--- src/rtl/gpio_pkg.sv ---
// Shared register map and limits for the gpio_bank IO-bus GPIO block.
package gpio_pkg;
  localparam logic [1:0] GPIO_REG_DATA  = 2'd0;
  localparam logic [1:0] GPIO_REG_DIR   = 2'd1;
  localparam logic [1:0] GPIO_REG_IE    = 2'd2;
  localparam logic [1:0] GPIO_REG_IFLAG = 2'd3;
  localparam int unsigned MAX_PORTS     = 4;
endpackage

--- src/rtl/gpio_sync.sv ---
// Per-port input synchroniser with a trailing edge-detect flop.
// The edge flop exists only when GPIO_BANK_IRQ_EN is defined; otherwise rise is tied 0.
module gpio_sync #(
  parameter int unsigned WIDTH       = 8,
  parameter int unsigned SYNC_STAGES = 2
) (
  input  logic             clk,
  input  logic             resetb,
  input  logic [WIDTH-1:0] pin_in,
  output logic [WIDTH-1:0] sync_in,
  output logic [WIDTH-1:0] rise
);
  logic [WIDTH-1:0] stage_q [SYNC_STAGES];
  logic [WIDTH-1:0] stage_d [SYNC_STAGES];

  always_comb begin
    stage_d[0] = pin_in;
    for (int unsigned i = 1; i < SYNC_STAGES; i++) stage_d[i] = stage_q[i-1];
  end

  always_ff @(posedge clk or negedge resetb) begin
    if (!resetb) begin
      for (int unsigned i = 0; i < SYNC_STAGES; i++) stage_q[i] <= '0;
    end else begin
      for (int unsigned i = 0; i < SYNC_STAGES; i++) stage_q[i] <= stage_d[i];
    end
  end

  assign sync_in = stage_q[SYNC_STAGES-1];

`ifdef GPIO_BANK_IRQ_EN
  logic [WIDTH-1:0] sync_d_q;
  logic [WIDTH-1:0] sync_d_d;

  assign sync_d_d = sync_in;

  always_ff @(posedge clk or negedge resetb) begin
    if (!resetb) sync_d_q <= '0;
    else         sync_d_q <= sync_d_d;
  end

  assign rise = sync_in & ~sync_d_q;
`else
  assign rise = '0;
`endif
endmodule

--- src/rtl/gpio_bank.sv ---
// Multi-port GPIO on the 8-bit IO bus: DATA/DIR per port, optional IE/IFLAG edge
// interrupts (GPIO_BANK_IRQ_EN) ORed into irq_gpio.
module gpio_bank
  import gpio_pkg::*;
#(
  parameter int unsigned NPORTS      = 2,
  parameter int unsigned WIDTH       = 8,
  parameter int unsigned SYNC_STAGES = 2
) (
  input  logic                    clk,
  input  logic                    resetb,
  input  logic [7:0]              io_addr,
  input  logic                    io_en,
  input  logic                    io_we,
  input  logic [31:0]             io_data_write,
  output logic [31:0]             io_data_read,
  output logic                    irq_gpio,
  output logic [NPORTS*WIDTH-1:0] gpio_out,
  output logic [NPORTS*WIDTH-1:0] gpio_dir,
  input  logic [NPORTS*WIDTH-1:0] gpio_in
);
  localparam int unsigned NBITS = NPORTS * WIDTH;

  logic [NBITS-1:0] out_q, out_d, dir_q, dir_d;
  logic [NBITS-1:0] sync_all, rise_all;
  logic [1:0]       reg_sel;
  logic [31:0]      port_sel;
  logic             port_ok, wr;
  logic [WIDTH-1:0] wdata, rdata;
  logic [45:0]      unused_bits;

  assign reg_sel     = io_addr[3:2];
  assign port_sel    = 32'(io_addr[5:4]);
  assign port_ok     = (port_sel < NPORTS) && (NPORTS <= MAX_PORTS);
  assign wr          = io_en && io_we && port_ok;
  assign wdata       = io_data_write[WIDTH-1:0];
  assign unused_bits = {io_addr[7:6], io_addr[1:0], io_data_write, rise_all[NBITS-1:NBITS-1],
                        9'(rise_all[0])};

  for (genvar gp = 0; gp < NPORTS; gp++) begin : g_port
    gpio_sync #(.WIDTH(WIDTH), .SYNC_STAGES(SYNC_STAGES)) u_sync (
      .clk     (clk),
      .resetb  (resetb),
      .pin_in  (gpio_in[gp*WIDTH +: WIDTH]),
      .sync_in (sync_all[gp*WIDTH +: WIDTH]),
      .rise    (rise_all[gp*WIDTH +: WIDTH])
    );
  end

`ifdef GPIO_BANK_IRQ_EN
  logic [NBITS-1:0] ie_q, ie_d, iflag_q, iflag_d, clr_mask;

  // A new edge in the same cycle as a W1C on that bit must survive: set is ORed in last.
  always_comb begin
    ie_d     = ie_q;
    clr_mask = '0;
    for (int unsigned p = 0; p < NPORTS; p++) begin
      if (wr && port_sel == p) begin
        if (reg_sel == GPIO_REG_IE)    ie_d[p*WIDTH +: WIDTH]     = wdata;
        if (reg_sel == GPIO_REG_IFLAG) clr_mask[p*WIDTH +: WIDTH] = wdata;
      end
    end
    iflag_d = (iflag_q & ~clr_mask) | (rise_all & ~dir_q & ie_q);
  end

  always_ff @(posedge clk or negedge resetb) begin
    if (!resetb) begin
      ie_q    <= '0;
      iflag_q <= '0;
    end else begin
      ie_q    <= ie_d;
      iflag_q <= iflag_d;
    end
  end

  assign irq_gpio = |(iflag_q & ie_q);
`else
  assign irq_gpio = 1'b0;
`endif

  always_comb begin
    out_d = out_q;
    dir_d = dir_q;
    for (int unsigned p = 0; p < NPORTS; p++) begin
      if (wr && port_sel == p) begin
        if (reg_sel == GPIO_REG_DATA) out_d[p*WIDTH +: WIDTH] = wdata;
        if (reg_sel == GPIO_REG_DIR)  dir_d[p*WIDTH +: WIDTH] = wdata;
      end
    end
  end

  always_ff @(posedge clk or negedge resetb) begin
    if (!resetb) begin
      out_q <= '0;
      dir_q <= '0;
    end else begin
      out_q <= out_d;
      dir_q <= dir_d;
    end
  end

  always_comb begin
    rdata = '0;
    for (int unsigned p = 0; p < NPORTS; p++) begin
      if (io_en && port_ok && port_sel == p) begin
        case (reg_sel)
          GPIO_REG_DATA: rdata = (dir_q[p*WIDTH +: WIDTH] & out_q[p*WIDTH +: WIDTH]) |
                                 (~dir_q[p*WIDTH +: WIDTH] & sync_all[p*WIDTH +: WIDTH]);
          GPIO_REG_DIR:  rdata = dir_q[p*WIDTH +: WIDTH];
`ifdef GPIO_BANK_IRQ_EN
          GPIO_REG_IE:    rdata = ie_q[p*WIDTH +: WIDTH];
          GPIO_REG_IFLAG: rdata = iflag_q[p*WIDTH +: WIDTH];
`endif
          default:       rdata = '0;
        endcase
      end
    end
  end

  assign io_data_read = 32'(rdata);
  assign gpio_out     = out_q;
  assign gpio_dir     = dir_q;
endmodule

--- config.mk ---
export PLATFORM = asap7
export DESIGN_NAME = gpio_bank
export DESIGN_NICKNAME = d
export VERILOG_FILES = /design/src/rtl/gpio_pkg.sv /design/src/rtl/gpio_sync.sv /design/src/rtl/gpio_bank.sv
export SDC_FILE = /design/constraint.sdc
export NUM_CORES = 1
export LEC_CHECK = 0
export BUFFER_PORTS_ARGS = -buffer_cell BUFx4_ASAP7_75t_R
export CORE_ASPECT_RATIO = 1.5
export CORE_MARGIN = 1
export CORE_UTILIZATION = 50
export CORNER = TC
export DETAILED_ROUTE_END_ITERATION = 7
export PLACE_DENSITY = 0.86
export SLEW_MARGIN = 15
export SYNTH_ARGS = -nofsm -noshare
export SYNTH_HDL_FRONTEND = slang
export SYNTH_SLANG_ARGS = --single-unit
--- constraint.sdc ---
# times in ps, capacitances in fF
create_clock -name clk -period 277 [get_ports clk]
set_input_delay 13.85 -clock clk [delete_from_list [all_inputs] [get_ports clk]]
set_output_delay 13.85 -clock clk [all_outputs]
set_load 10 [all_outputs]
--- asap7_excerpts/config.mk ---
# Excerpt of asap7/config.mk
# The design's config.mk overrides what is set with ?=.
export DONT_USE_CELLS          = *x1p*_ASAP7* *xp*_ASAP7*
export DONT_USE_CELLS          += SDF* ICG*
export IO_PLACER_H             ?= M4
export IO_PLACER_V             ?= M5
export PLACE_DENSITY ?= 0.60
export MIN_ROUTING_LAYER       ?= M2
export MIN_CLK_ROUTING_LAYER   ?= M4
export MAX_ROUTING_LAYER       ?= M7
--- asap7_excerpts/tech.lef ---
# Excerpt of asap7/lef/asap7_tech_1x_201209.lef
LAYER M1
  TYPE ROUTING ;
  DIRECTION VERTICAL ;
  PITCH 0.036 ;
  WIDTH 0.018 ;
END M1
LAYER M2
  TYPE ROUTING ;
  DIRECTION HORIZONTAL ;
  WIDTH 0.018 ;
  PITCH 0.045 0.036 ;
END M2
LAYER M3
  TYPE ROUTING ;
  DIRECTION VERTICAL ;
  PITCH 0.036 ;
  WIDTH 0.018 ;
END M3
LAYER M4
  TYPE ROUTING ;
  DIRECTION HORIZONTAL ;
  PITCH 0.048 ;
  WIDTH 0.024 ;
END M4
LAYER M5
  TYPE ROUTING ;
  DIRECTION VERTICAL ;
  PITCH 0.048 ;
  WIDTH 0.024 ;
END M5
LAYER M6
  TYPE ROUTING ;
  DIRECTION HORIZONTAL ;
  PITCH 0.064 ;
  WIDTH 0.032 ;
END M6
LAYER M7
  TYPE ROUTING ;
  DIRECTION VERTICAL ;
  PITCH 0.064 ;
  WIDTH 0.032 ;
  TYPE ROUTING ;
  DIRECTION VERTICAL ;
END M7
# Excerpt of asap7/lef/asap7sc7p5t_28_R_1x_220121a.lef
SITE asap7sc7p5t
  CLASS CORE ;
  SIZE 0.054 BY 0.270 ;
END asap7sc7p5t
--- asap7_excerpts/setRC.tcl ---
# Excerpt of asap7/setRC.tcl
# Resistance in kohm and capacitance in fF, per um of wire. Final timing uses extracted values instead.
set_layer_rc -layer M2 -resistance 4.62311E-02 -capacitance 1.84542E-01
set_layer_rc -layer M3 -resistance 3.63251E-02 -capacitance 1.53955E-01
set_layer_rc -layer M4 -resistance 2.03083E-02 -capacitance 1.89434E-01
set_layer_rc -layer M5 -resistance 1.93005E-02 -capacitance 1.71593E-01
set_layer_rc -layer M6 -resistance 1.18619E-02 -capacitance 1.76146E-01
set_layer_rc -layer M7 -resistance 1.25311E-02 -capacitance 1.47030E-01
set_wire_rc -signal -resistance 3.23151E-02 -capacitance 1.73323E-01
set_wire_rc -clock -resistance 5.13971E-02 -capacitance 1.44549E-01
--- asap7_excerpts/cells.lib ---
/* An excerpt, not the whole library; the values are those that the flow read. Cells: for some kinds
   of gate, the type with the most instances after synthesis (run 1). Some cells of the worst setup
   path after synthesis (run 1) are included. Some of that path's arcs have their delay table, with
   only the index points near the path's slews and loads. Where several tables fit an arc's edges,
   the slowest sets its delay; tables that set no delay on this path are left out. All files have
   the units and conditions of the first. Other cells, attributes and tables are omitted. */
/* asap7/lib/NLDM/asap7sc7p5t_AO_RVT_TT_nldm_211120.lib.gz */
library (asap7sc7p5t_AO_RVT_TT_nldm_211120) {
  delay_model : table_lookup;
  capacitive_load_unit (1,ff);
  leakage_power_unit : "1pW";
  time_unit : "1ps";
  voltage_unit : "1V";
  input_threshold_pct_fall : 50;
  input_threshold_pct_rise : 50;
  nom_temperature : 25;
  nom_voltage : 0.7;
  output_threshold_pct_fall : 50;
  output_threshold_pct_rise : 50;
  slew_lower_threshold_pct_fall : 10;
  slew_lower_threshold_pct_rise : 10;
  slew_upper_threshold_pct_fall : 90;
  slew_upper_threshold_pct_rise : 90;
  operating_conditions (PVT_0P7V_25C) {
    process : 1;
    temperature : 25;
    voltage : 0.7;
  }
  lu_table_template (delay_template_7x7_x1) {
    variable_1 : input_net_transition;
    variable_2 : total_output_net_capacitance;
  }
  cell (AO33x2_ASAP7_75t_R) {
    area : 0.1458;
    pin (Y) {
      direction : output;
      function : "(A1 * A2 * A3) + (B1 * B2 * B3)";
      timing () {
        related_pin : "A2";
        timing_sense : positive_unate;
        timing_type : combinational;
        when : "(A1 * A3 * B1 * B2 * !B3)";
        cell_fall (delay_template_7x7_x1) {
          index_1 ("10, 20");
          index_2 ("1.44, 2.88");
          values ( \
            "41.414, 45.6339", \
            "44.0624, 48.265" \
          );
        }
      }
    }
    pin (A1) {
      direction : input;
      capacitance : 0.492687;
    }
    pin (A2) {
      direction : input;
      capacitance : 0.428966;
    }
    pin (A3) {
      direction : input;
      capacitance : 0.462165;
    }
    pin (B1) {
      direction : input;
      capacitance : 0.525446;
    }
    pin (B2) {
      direction : input;
      capacitance : 0.467888;
    }
    pin (B3) {
      direction : input;
      capacitance : 0.489034;
    }
  }
}
/* asap7/lib/NLDM/asap7sc7p5t_INVBUF_RVT_TT_nldm_220122.lib.gz */
library (asap7sc7p5t_INVBUF_RVT_TT_nldm_211120) {
  lu_table_template (delay_template_7x7_x1) {
    variable_1 : input_net_transition;
    variable_2 : total_output_net_capacitance;
  }
  cell (BUFx2_ASAP7_75t_R) {
    area : 0.0729;
    leakage_power () {
      value : 136.426;
    }
    pin (Y) {
      direction : output;
      function : "A";
    }
    pin (A) {
      direction : input;
      capacitance : 0.534279;
    }
  }
  cell (INVx1_ASAP7_75t_R) {
    area : 0.04374;
    leakage_power () {
      value : 51.1588;
    }
    pin (Y) {
      direction : output;
      function : "!A";
      timing () {
        related_pin : "A";
        timing_sense : negative_unate;
        timing_type : combinational;
        cell_fall (delay_template_7x7_x1) {
          index_1 ("10, 20, 40");
          index_2 ("5.76, 11.52");
          values ( \
            "24.1492, 42.761", \
            "27.697, 46.399", \
            "35.049, 53.655" \
          );
        }
      }
    }
    pin (A) {
      direction : input;
      capacitance : 0.619928;
    }
  }
}
/* asap7/lib/NLDM/asap7sc7p5t_SEQ_RVT_TT_nldm_220123.lib */
library (asap7sc7p5t_SEQ_RVT_TT_nldm_220123) {
  lu_table_template (delay_template_7x7) {
    variable_1 : input_net_transition;
    variable_2 : total_output_net_capacitance;
  }
  cell (DFFASRHQNx1_ASAP7_75t_R) {
    area : 0.37908;
    leakage_power () {
      value : 288.555;
    }
    pin (QN) {
      direction : output;
      function : "IQN";
      timing () {
        related_pin : "CLK";
        timing_sense : non_unate;
        timing_type : rising_edge;
        cell_rise (delay_template_7x7) {
          index_1 ("5, 10");
          index_2 ("1.44, 2.88");
          values ( \
            "56.4726, 65.0016", \
            "58.1956, 66.7304" \
          );
        }
      }
    }
    pin (CLK) {
      direction : input;
      capacitance : 0.462899;
    }
    pin (D) {
      direction : input;
      capacitance : 0.561679;
    }
    pin (RESETN) {
      direction : input;
      capacitance : 0.73979;
    }
    pin (SETN) {
      direction : input;
      capacitance : 1.07945;
    }
    ff (IQN,IQNN) {
      clear : "!SETN";
      clocked_on : "CLK";
      next_state : "!D";
      preset : "!RESETN";
    }
  }
}
/* asap7/lib/NLDM/asap7sc7p5t_SIMPLE_RVT_TT_nldm_211120.lib.gz */
library (asap7sc7p5t_SIMPLE_RVT_TT_nldm_211120) {
  lu_table_template (delay_template_7x7_x1) {
    variable_1 : input_net_transition;
    variable_2 : total_output_net_capacitance;
  }
  cell (AND2x2_ASAP7_75t_R) {
    area : 0.08748;
    pin (Y) {
      direction : output;
      function : "(A * B)";
      timing () {
        related_pin : "B";
        timing_sense : positive_unate;
        timing_type : combinational;
        cell_fall (delay_template_7x7_x1) {
          index_1 ("5, 10, 20, 40");
          index_2 ("2.88, 5.76, 11.52, 23.04");
          values ( \
            "22.1021, 27.4, 37.0981, 55.9564", \
            "23.8095, 29.1045, 38.8141, 57.6798", \
            "27.4639, 32.7735, 42.4365, 61.305", \
            "34.0313, 39.3245, 49.0644, 67.8802" \
          );
        }
      }
    }
    pin (A) {
      direction : input;
      capacitance : 0.483326;
    }
    pin (B) {
      direction : input;
      capacitance : 0.526322;
    }
  }
  cell (OR3x1_ASAP7_75t_R) {
    area : 0.08748;
    pin (Y) {
      direction : output;
      function : "(A) + (B) + (C)";
      timing () {
        related_pin : "A";
        timing_sense : positive_unate;
        timing_type : combinational;
        cell_fall (delay_template_7x7_x1) {
          index_1 ("40, 80");
          index_2 ("0.72, 1.44, 2.88");
          values ( \
            "35.1281, 38.7962, 44.7739", \
            "43.2963, 47.0516, 53.1983" \
          );
        }
      }
    }
    pin (A) {
      direction : input;
      capacitance : 0.591509;
    }
    pin (B) {
      direction : input;
      capacitance : 0.553062;
    }
    pin (C) {
      direction : input;
      capacitance : 0.553348;
    }
  }
}
-- Word-level counts from Yosys, hierarchy flattened
Cells that the tools add are included.
Widths: inputs -> output; s select.
- register bits: 64
- bits in latches: 0
- memory bits (writable): 0
- memory bits (read-only): 0
- input bits: 60
- output and inout bits: 65
- logic and storage cells: 36
- memories: 0
- $add $sub $neg: 0
- multipliers: 0
- div/mod/pow operators: 0
- $lt $le $gt $ge: 1
- equality and inequality tests: 2
- shifts and indexed selects: 0
- muxes and demuxes: 4
- bitwise logic cells: 8
- reduce and logical (&&, ||, !) cells: 13
- operator list (kind ; number):
    $and 8x8->8 ; 4
    $logic_not 32->1 ; 1
    $pmux 8 s2 ; 2
    $mux 8 ; 2
    $not 8->8 ; 2
    $or 8x8->8 ; 2
    $reduce_and 2->1 ; 4
    $logic_and 1x1->1 ; 7
    $eq 2x1->1 const B ; 2
    $logic_not 2->1 ; 1
    $lt 2x2->1 const B ; 1

-- Depth between registers and ports, before layout
Gate-level depths: netlist (run 1).
- depth in word-level cells: 6
- gate-level depth with buffers: 8
- gate-level depth less buffers: 4

-- By module
A second synthesis (run 1) with hierarchy kept.
- cells, all modules: 310
- area total of the unflattened synthesis: 44.556 µm²
- by module, submodules not included (module ; times used ; cells an instance ; area an instance (µm²) ; sequential area each (µm²)):
    gpio_bank ; 1 ; 226 ; 28.752 ; 12.131
    gpio_sync ; 2 ; 42 ; 7.902 ; 6.065

-- Least setup slack after synthesis (run 1)
Ideal clock, no wire load.
- path kind: register to output
- start: register out_q[8] (netlist: gpio_out[8])
- end: output port io_data_read[0]
- arrival: 218.7 ps
- setup slack: 44.5 ps
- stages on the path, launching flop included: 5
- cell sequence: DFFASRHQNx1 -> INVx1 -> OR3x1 -> AO33x2 -> AND2x2
- cells in the longest elaborated chain, start to end: 4
- ends and longest elaborated chain (item ; line ; source):
    from (decl) ; gpio_bank.sv:24 ; logic [NBITS-1:0] out_q, out_d, dir_q, dir_d;
    from (signal assigned) ; gpio_bank.sv:97 ; out_q <= out_d;
    $and 8x8->8 ; gpio_bank.sv:107 ; GPIO_REG_DATA: rdata = (dir_q[p*WIDTH +: WIDTH] & out_q[p*WIDTH +: WIDTH]) |
    $or 8x8->8 ; gpio_bank.sv:107 ;
    $pmux 8 s2 ; gpio_bank.sv:106 ; case (reg_sel)
    $mux 8 ; gpio_bank.sv:105 ; if (io_en && port_ok && port_sel == p) begin
    to (decl) ; gpio_bank.sv:16 ; output logic [31:0] io_data_read,
Every way passes these cells.

-- Final worst setup path (run 1)
- start: register out_q[12] (netlist: gpio_out[12])
- end: output port io_data_read[4]
The elaborated chain is that of the path after synthesis.

-- Use of the excerpt's cells after synthesis (run 1)
- instances and area (cell type ; number ; area of all instances (µm²)):
    DFFASRHQNx1 ; 64 ; 24.261
    INVx1 ; 54 ; 2.362
    BUFx2 ; 30 ; 2.187
    OR3x1 ; 16 ; 1.400
    AND2x2 ; 9 ; 0.787
    AO33x2 ; 8 ; 1.166
    other types (15) ; 97 ; 9.681
    all cells ; 278 ; 41.845

-- Cell delays on the worst setup path before layout (run 1)
Ideal clock, no wire load.
- path kind: register to output
- clock arrival at the launching flip-flop: 0.0 ps
- arcs (cell type ; timing arc ; edge in and out ; slew at the input (ps) ; load capacitance (fF) ; cell delay (ps) ; output arrival (ps)):
    DFFASRHQNx1 ; CLK -> QN ; rise -> rise ; 0.0 ; 1.61 ; 55.8 ; 55.8
    INVx1 ; A -> Y ; rise -> fall ; 27.9 ; 10.59 ; 46.2 ; 102.0
    OR3x1 ; A -> Y ; fall -> fall ; 73.2 ; 0.43 ; 40.4 ; 142.4
    AO33x2 ; A2 -> Y ; fall -> fall ; 11.7 ; 0.53 ; 39.2 ; 181.6
    AND2x2 ; B -> Y ; fall -> fall ; 12.4 ; 10.00 ; 37.1 ; 218.7
- arrival: 218.7 ps
- required time: 263.1 ps
- setup slack: 44.5 ps

==> results of run 1 <==
-- cell families after synthesis --
group / count (synthesis)
AO/OA/AOI/OAI: 56
AND/OR/NAND/NOR: 66
flip-flops: 64
buffers and inverters: 90
other: 2
-- sequential cells by signal (all words and copies together) (netlist names) --
signal and count:
gpio_dir 16, gpio_out 16, g_port.u_sync.stage_d 16, g_port.u_sync.sync_in 16
-- final cells by class --
cell class / count / area, sq um / area share, %
flip-flops and latches: 64 / 24.3 / 38.4
repair buffers: 185 / 16.5 / 26.1
multi-input cells: 122 / 12.0 / 19.1
tie cells: 89 / 3.89 / 6.16
well taps: 82 / 2.39 / 3.78
inverters: 54 / 2.36 / 3.74
clock buffers: 14 / 1.59 / 2.51
clock inverters: 2 / 0.146 / 0.231
-- power groups by stage --
stage	Combinational, mW	Sequential (mW)	Clock, mW
5_1_grt	0.370	0.296	0.207
3_3_place_gp	0.286	0.306	0
2_1_floorplan	0.218	0.303	0
6_report	0.359	0.293	0.197
4_1_cts	0.343	0.294	0.198
3_5_place_dp	0.288	0.307	0
-- stage by stage --
stage	cells	hold slack, ps
finish	612	5.99
CTS	595	0.0117
global placement	488	26.3
floorplan	365	-7.31
detailed placement	488	26.4
global route	612	5.84
-- metal layers --
metal	vias up	wire, um	track usage [%]
M6	0	0	0
M2	1835	268	17.3
M4	59	125	4.49
M7	-	0	0
M1	1266	-	-
M5	0	51	4.95
M3	265	532	21.7
-- synthesized netlist by cell type --
cell and instances:
NAND2x1 26, INVx1 54, OAI21x1 16, OR5x1 2
AO33x2 8, AND3x1 10, BUFx2 30, TIEHIx1 1
OA21x2 24, BUFx3 1, OR3x1 16, AND4x1 1
DFFASRHQNx1 64, AND2x2 9, BUFx6f 3, BUFx12f 1
OR2x2 1, BUFx4f 1, TIELOx1 1, AO21x1 8
OR4x1 1
-- final timing paths --
path	start	end	slack [ps]	depth (start not counted)
hold reg to reg	g_port[0].u_sync.stage_d[4]$_DFF_PN0_	g_port[0].u_sync.sync_in[4]$_DFF_PN0_	44	1
hold / removal	resetb	g_port[1].u_sync.stage_d[1]$_DFF_PN0_	6	4
max in group asynchronous	resetb	gpio_out[15]$_DFFE_PN0P_	227	4
setup / recovery	gpio_out[12]$_DFFE_PN0P_	io_data_read[4]	6	5
setup reg to reg	gpio_dir[12]$_DFFE_PN0P_	gpio_dir[12]$_DFFE_PN0P_	115	4
min in group clk	gpio_in[14]	g_port[1].u_sync.stage_d[6]$_DFF_PN0_	9	4
-- what timing repair did --
item,in CTS,in global routing
hold buffers,63,8
endpoints found under the hold margin,112,20
pin swaps,0,1
endpoints found under the setup margin,8,6
setup buffers,28,9
-- tightest hold or removal path, cell delays in order --
cell and delay (ps):
BUFx2 13, BUFx2 16, BUFx4 21, BUFx8 38
==> results by group, run 1 <==
GRT
  – First-pass GRT wire length: 1530 um
  – Pin count of the biggest net entering global routing: 65
  – Total track usage: 9.90%
  – Total congestion overflow: 0
  – Vias in the first global route: 3366

Floorplanning
  – Die footprint: 125 sq um
  – Die H: 13.2 um
  – Initial Util: 51.1%
  – Row cnt: 41
  – Die X: 9.47 um
  – IO Pins: 125
  – CORE AREA: 81.9 sq um

Synth
  – Post-synthesis register bit count: 64
  – Netlist cell types: 21
  – Complex-gate fraction of the synthesized area: 14.8%
  – Adder-Cell Fraction of Synth Area: 0%
  – Top cell type by total area after synthesis: DFFASRHQNx1
  – Area contributors post-synth: DFFASRHQNx1 (58%), OA21x2 (5.9%), INVx1 (5.6%), NAND2x1 (5.4%), BUFx2 (5.2%)
  – Cells after synthesis: 278
  – Simple-Gate Fraction of Synth Area: 14.0%
  – Synth Cell Area: 41.8 sq um
  – Largest family of logic cells by synthesized area: compound AO/OA/AOI/OAI gates
  – Top-area cell type share of the netlist area: 58.0%
  – Register area share after synthesis: 58.0%
  – Xor-xnor portion of the synthesized cell area: 0%
  – YS warnings: 1
  – Syn avg cell area: 0.151 sq um

Clocking
  – CTS tree: built
  – Root Driver: BUFx4
  – Inserted Clock Buffers: 9
  – Reg clk slew, reported paths: 21 ps
  – Clk buf depth: 2
  – CTS Sinks: 64
  – CTS HTree Levels: 3
  – Clk Latency, worst-skew pair: 61 ps

Power
  – Sw frac: 38.5%
  – Sequential power share: 34.5%
  – Pwr Density: 13400 nW/um^2
  – Clock power share: 23.2%
  – Switching Power: 327 uW
  – Combinational power share: 42.3%
  – Pint: 523 uW
  – Power Total: 850 uW
  – VDD IR max: 4.50 mV
  – Leakage power total: 48.4 nW

Cells and area
  – Area grow syn2layout: 51.0%
  – Antenna cell count: 0
  – Layout cell share with drive strength beyond 1: 45.8%
  – Nets: 585
  – Commonest non-fill, non-tap cells in the layout: BUFx4 (72), BUFx2 (72), DFFASRHQNx1 (64), TIEHIx1 (64), INVx1 (54)
  – Post-route cell area: 63.2 sq um
  – Layout fillers: 402
  – Core Util, Final: 77.2%

Route
  – Vias per cell: 5.60
  – Final wirelength: 978 um
  – 1st-pass router iterations: 2
  – DRC Markers: 0
  – Initial drt markers: 119
  – Post-route ant nets: 0
  – Total number of vias: 3425
  – Detailed-route wire length per cell: 1.60 um

Worst setup path
  – CP max stage delay: 62 ps
  – Worst Setup End Kind: output port
  – Crit-path cells: INVx1 > OR3x1 > AO33x2 > AND2x2 > BUFx4f
  – Crit start category: flip-flop
  – CP delay by family, top: flip-flops
  – CP required: 263 ps
  – Crit path DAT: 257 ps
  – Crit Path Class: reg -> out
  – Crit-path slowest cell: DFFASRHQNx1
  – Maximum fanout along the worst path: 2
  – WP buf/inv: 2

STA
  – Final setup fails: 0
  – Final Worst Setup Slack: 5.94 ps
  – Max Fclk: 3690 MHz
  – Tmin final: 271 ps
  – Fin. Hold Viols: 0
  – Period Utilization, post-route: 97.9%
  – Total negative slack: 0 ps
  – Max_slew headroom: 52.5%
  – Final slew viol count: 0
  – Clk_skew: 3.28 ps
  – Slew of the pin with the lowest slew margin: 152 ps

Worst hold path
  – Worst Hold Class: in -> async

Place
  – Placed Area: 52.8 sq um
  – Gpl congestion: 0.549
  – # port buffers: 71
  – Setup WS pre-CTS: 31.4 ps
  – Post-detail-place hpwl: 641 um

Run status
  – Status: finished, final reports clean

Run
  – Max-cap violation count: 0
No activity file was read; power rests on OpenSTA's default activity.
==> run 2: changes to the inputs <==
==> constraint.sdc (replaced) <==
# times in ps, capacitances in fF
create_clock -name clk -period 277 [get_ports clk]
set_input_delay 27.7 -clock clk [delete_from_list [all_inputs] [get_ports clk]]
set_output_delay 27.7 -clock clk [all_outputs]
set_load 10 [all_outputs]
==> results by group, run 2 (same netlist as run 1, synthesis figures left out) <==
Run status
  – Status: finished, violations left
  – Failing checks: setup timing

Route
  – Post-route ant nets: 0
  – WL M4: 127 um
  – Final wirelength: 952 um
  – Initial drt markers: 78
  – Detailed-route wire length per cell: 1.59 um
  – Total number of vias: 3286
  – Vias per cell: 5.49
  – DRC Markers: 0
  – 1st-pass router iterations: 3
  – M3 WL post-DR: 511 um
  – M2 wire length: 263 um

Cells and area
  – Layout fillers: 381
  – Antenna cell count: 0
  – Core Util, Final: 77.6%
  – Area grow syn2layout: 51.8%
  – Nets: 572
  – Commonest non-fill, non-tap cells in the layout: BUFx4 (72), DFFASRHQNx1 (64), TIEHIx1 (64), BUFx3 (58), INVx1 (54)
  – Layout cell share with drive strength beyond 1: 44.5%
  – Most common cell after layout, fill and taps aside: BUFx4

Worst setup path
  – Crit start category: flip-flop
  – CP required: 249 ps
  – R2R depth: 4
  – WP buf/inv: 2
  – Maximum fanout along the worst path: 2
  – Crit path DAT: 255 ps
  – CP max stage delay: 64 ps
  – Worst Setup End Kind: output port
  – Crit Path Class: reg -> out
  – CP endpoint: io_data_read[6]
  – Crit-path cells: INVx1 > OR3x1 > AO33x2 > AND2x4 > BUFx12f
  – Flop-to-flop setup slack: 118 ps
  – R2r startpoint: gpio_dir[8]$_DFFE_PN0P_
  – Crit-path slowest cell: DFFASRHQNx1
  – CP delay by family, top: flip-flops
  – Worst r2r dst: gpio_dir[8]$_DFFE_PN0P_
  – Worst path depth: 5
  – CP Launch Point: gpio_out[6]$_DFFE_PN0P_

STA
  – Max Fclk: 3530 MHz
  – Period Utilization, post-route: 102%
  – Max_slew headroom: 51.2%
  – Fin. Hold Viols: 0
  – WHS: 2.14 ps
  – Final slew viol count: 0
  – Clk_skew: 3.29 ps
  – Slew of the pin with the lowest slew margin: 156 ps
  – Final setup fails: 7
  – Final Worst Setup Slack: -6.09 ps
  – Tmin final: 283 ps
  – RSZ-0062 raised after global routing: true

Floorplanning
  – Die H: 13.2 um
  – Die footprint: 125 sq um
  – Die X: 9.47 um
  – CORE AREA: 81.9 sq um
  – Initial Util: 51.1%
  – IO Pins: 125
  – Row cnt: 41

Clocking
  – Reg clk slew, reported paths: 21 ps
  – Inserted Clock Buffers: 9
  – Clk Latency, worst-skew pair: 62 ps
  – CTS tree: built
  – Clk buf depth: 2
  – CTS Sinks: 64
  – Root Driver: BUFx4
  – CTS HTree Levels: 3

GRT
  – Vias in the first global route: 3328
  – Total congestion overflow: 0
  – First-pass GRT wire length: 1520 um
  – Total track usage: 9.77%
  – Pin count of the biggest net entering global routing: 65

Place
  – Gpl congestion: 0.572
  – Setup WS pre-CTS: 24.7 ps
  – Post-detail-place hpwl: 645 um
  – # port buffers: 71

Power
  – Clock power share: 24.2%
  – Sw frac: 38.1%
  – Sequential power share: 33.2%
  – Pwr Density: 13900 nW/um^2
  – Combinational power share: 42.6%
  – Switching Power: 336 uW
  – VDD IR max: 3.82 mV
  – Pint: 545 uW
  – Leakage power total: 51.6 nW

Worst hold path
  – Worst Hold Class: in -> async

Run
  – Max-cap violation count: 0
## run 2: cell count changes in the layout (fill, tap and decap cells not counted), moves of 2 or more
cell / delta
INVx4: +3
AND2x4: +4
AND2x2: -4
BUFx12f: +4
BUFx4f: -6
BUFx6f: +3
BUFx3: +16
BUFx2: -31
INVx3: -2
## run 2: timing repair
action / CTS / global route
gates resized for setup: 24 / 0
endpoints found under the hold margin: 104 / 0
setup buffers: 43 / 9
hold buffers: 41 / 0
pin swaps: 3 / 2
setup endpoints to repair: 8 / 8
## run 2: layout make-up
class	count	area, sq um	area share (%)
clock buffer	13	1.65	2.59
clock inverter	3	0.262	0.413
inverter	54	2.36	3.72
multi-input combinational	122	12.3	19.3
sequential	64	24.3	38.2
tap	82	2.39	3.76
tie	89	3.89	6.13
timing repair buffer	172	16.4	25.8
## run 2: worst min path at each step
stage	to	depth (start not counted)	start	slack, ps
CTS	g_port[0].u_sync.stage_d[6]$_DFF_PN0_	3	gpio_in[6]	5
finish	g_port[0].u_sync.stage_d[1]$_DFF_PN0_	2	resetb	2
floorplan	g_port[0].u_sync.stage_d[0]$_DFF_PN0_	0	resetb	7
global placement	g_port[0].u_sync.stage_d[5]$_DFF_PN0_	1	gpio_in[5]	40
global route	g_port[0].u_sync.stage_d[1]$_DFF_PN0_	3	gpio_in[1]	1
detailed placement	g_port[1].u_sync.stage_d[6]$_DFF_PN0_	1	gpio_in[14]	40
## run 2: power groups by stage
stage	Clock (mW)	Combinational (mW)	Sequential [mW]
after CTS	0.215	0.362	0.291
after floorplan	0	0.218	0.303
final	0.213	0.375	0.292
after global routing	0.224	0.387	0.294
after detailed placement	0	0.289	0.307
after global placement	0	0.286	0.306
## run 2: layer usage
layer / GRT usage [%] / vias up / share of wire, %
M1: - / 1240 / -
M2: 17.7 / 1751 / 28
M3: 21.1 / 239 / 54
M4: 4.49 / 56 / 13
M5: 4.62 / 0 / 5.1
M6: 0 / 0 / 0
M7: 0 / - / 0
## run 2: metrics by stage
| step | TNS, ps | cell area (sq um) | total power, mW | cells |
|---|---|---|---|---|
| finish | -19.7 | 63.5 | 0.881 | 599 |
| global route | -79.1 | 63.5 | 0.905 | 599 |
| CTS | -7.96 | 62.7 | 0.868 | 590 |
| detailed placement | 0 | 53.0 | 0.595 | 490 |
| global placement | 0 | 53.0 | 0.592 | 490 |
| floorplan | 0 | 45.7 | 0.521 | 365 |
## run 2: worst register-to-register path, delay by kind of cell (launching register included)
family                 cells  stage delay, ps
and+or+nand+nor            1              11
buffers and inverters      2              45
AOI/OAI and AO/OA          1              23
DFF                        1              66
==> run 3: changes to the inputs <==
==> constraint.sdc (replaced) <==
# times in ps, capacitances in fF
create_clock -name clk -period 277 [get_ports clk]
set_input_delay 55.4 -clock clk [delete_from_list [all_inputs] [get_ports clk]]
set_output_delay 55.4 -clock clk [all_outputs]
set_load 10 [all_outputs]
==> results by group, run 3 (same netlist as run 1, synthesis figures left out) <==
Worst setup path
  – Crit-path cells: OR3x1 > AO33x2 > AND2x4 > BUFx12f
  – CP max stage delay: 73 ps
  – Worst Setup End Kind: output port
  – CP required: 222 ps
  – CP delay by family, top: flip-flops
  – Maximum fanout along the worst path: 3
  – Crit start category: flip-flop
  – WP buf/inv: 1
  – Crit-path slowest cell: DFFASRHQNx1
  – Crit path DAT: 256 ps
  – Crit Path Class: reg -> out

Route
  – Detailed-route wire length per cell: 1.72 um
  – DRC Markers: 0
  – Total number of vias: 3282
  – M3 WL post-DR: 542 um
  – Vias per cell: 5.72
  – Initial drt markers: 63
  – 1st-pass router iterations: 2
  – Post-route ant nets: 0
  – Final wirelength: 989 um
  – M2 wire length: 247 um
  – WL M4: 133 um

Cells and area
  – Nets: 547
  – Most common cell after layout, fill and taps aside: BUFx4
  – Post-route cell area: 62.5 sq um
  – Area grow syn2layout: 49.4%
  – Commonest non-fill, non-tap cells in the layout: BUFx4 (71), DFFASRHQNx1 (64), TIEHIx1 (64), INVx1 (54), BUFx3 (54)
  – Post-Layout Cell Count: 574
  – Layout cell share with drive strength beyond 1: 41.7%
  – Antenna cell count: 0
  – Core Util, Final: 76.3%

Run
  – Max-cap violation count: 0

Clocking
  – CTS HTree Levels: 3
  – CTS Sinks: 64
  – Inserted Clock Buffers: 9
  – Clk Latency, worst-skew pair: 63 ps
  – Reg clk slew, reported paths: 23 ps
  – CTS tree: built
  – Root Driver: BUFx4
  – Clk buf depth: 2

Place
  – Setup WS pre-CTS: -23.0 ps
  – Cells after DPL: 498
  – Post-detail-place hpwl: 660 um
  – Gpl congestion: 0.578
  – Placed Area: 54.4 sq um
  – # port buffers: 71

STA
  – Max Fclk: 3210 MHz
  – Final setup fails: 8
  – Fin. Hold Viols: 0
  – Final Worst Setup Slack: -34.5 ps
  – Period Utilization, post-route: 112%
  – RSZ-0062 raised after global routing: true
  – Slew of the pin with the lowest slew margin: 166 ps
  – Total negative slack: -248 ps
  – Clk_skew: 3.32 ps
  – WHS: 10.7 ps
  – Final slew viol count: 0
  – Tmin final: 311 ps
  – Max_slew headroom: 48.2%

Floorplanning
  – IO Pins: 125
  – Die X: 9.47 um
  – Initial Util: 51.1%
  – Die footprint: 125 sq um
  – Row cnt: 41
  – Die H: 13.2 um
  – CORE AREA: 81.9 sq um

GRT
  – Total track usage: 9.94%
  – Vias in the first global route: 3259
  – Pin count of the biggest net entering global routing: 65
  – First-pass GRT wire length: 1520 um
  – Total congestion overflow: 0

Power
  – Leakage power total: 52.1 nW
  – VDD IR max: 4.18 mV
  – Power Total: 864 uW
  – Sequential power share: 33.9%
  – Switching Power: 342 uW
  – Clock power share: 23.6%
  – Combinational power share: 42.6%
  – Sw frac: 39.6%
  – Pint: 522 uW
  – Pwr Density: 13800 nW/um^2

Run status
  – Status: finished, violations left
  – Failing checks: setup timing

Worst hold path
  – Worst Hold Class: in -> async
[run 3: power by group through the flow]
stage	Sequential [mW]	Combinational (mW)	Clock (mW)
global route	0.294	0.378	0.216
detailed placement	0.306	0.295	0
finish	0.292	0.368	0.204
CTS	0.292	0.354	0.205
global placement	0.306	0.293	0
floorplan	0.303	0.221	0
[run 3: worst paths after layout]
path | slack, ps | depth (start not counted) | to | from
setup reg to reg | 121 | 4 | gpio_dir[9]$_DFFE_PN0P_ | gpio_dir[9]$_DFFE_PN0P_
hold / removal | 11 | 1 | g_port[0].u_sync.stage_d[4]$_DFF_PN0_ | resetb
min in group clk | 15 | 2 | g_port[0].u_sync.stage_d[3]$_DFF_PN0_ | gpio_in[3]
hold reg to reg | 42 | 1 | g_port[1].u_sync.sync_in[1]$_DFF_PN0_ | g_port[1].u_sync.stage_d[1]$_DFF_PN0_
setup / recovery | -34 | 4 | io_data_read[2] | gpio_dir[2]$_DFFE_PN0P_
max in group asynchronous | 216 | 1 | g_port[0].u_sync.sync_in[5]$_DFF_PN0_ | resetb
[run 3: cell type report]
type / instances / area [sq um]
tap: 82 / 2.39
multi-input combinational: 122 / 12.5
clock buffer: 11 / 1.33
tie: 89 / 3.89
sequential: 64 / 24.3
timing repair buffer: 147 / 15.3
inverter: 54 / 2.36
clock inverter: 5 / 0.452
fill: 348 / 19.4
[run 3: routing by layer]
layer / vias up / track usage, % / part of all wire (%)
M7: - / 0 / 0
M6: 0 / 0 / 0
M5: 0 / 4.65 / 6.7
M4: 69 / 4.98 / 13
M3: 302 / 21.9 / 55
M2: 1721 / 17.1 / 25
M1: 1190 / - / -
[run 3: timing repair]
action,CTS,global route
hold buffers,16,0
resized for setup,24,1
hold endpoints to repair,16,0
setup endpoints to repair,8,9
setup buffers,35,9
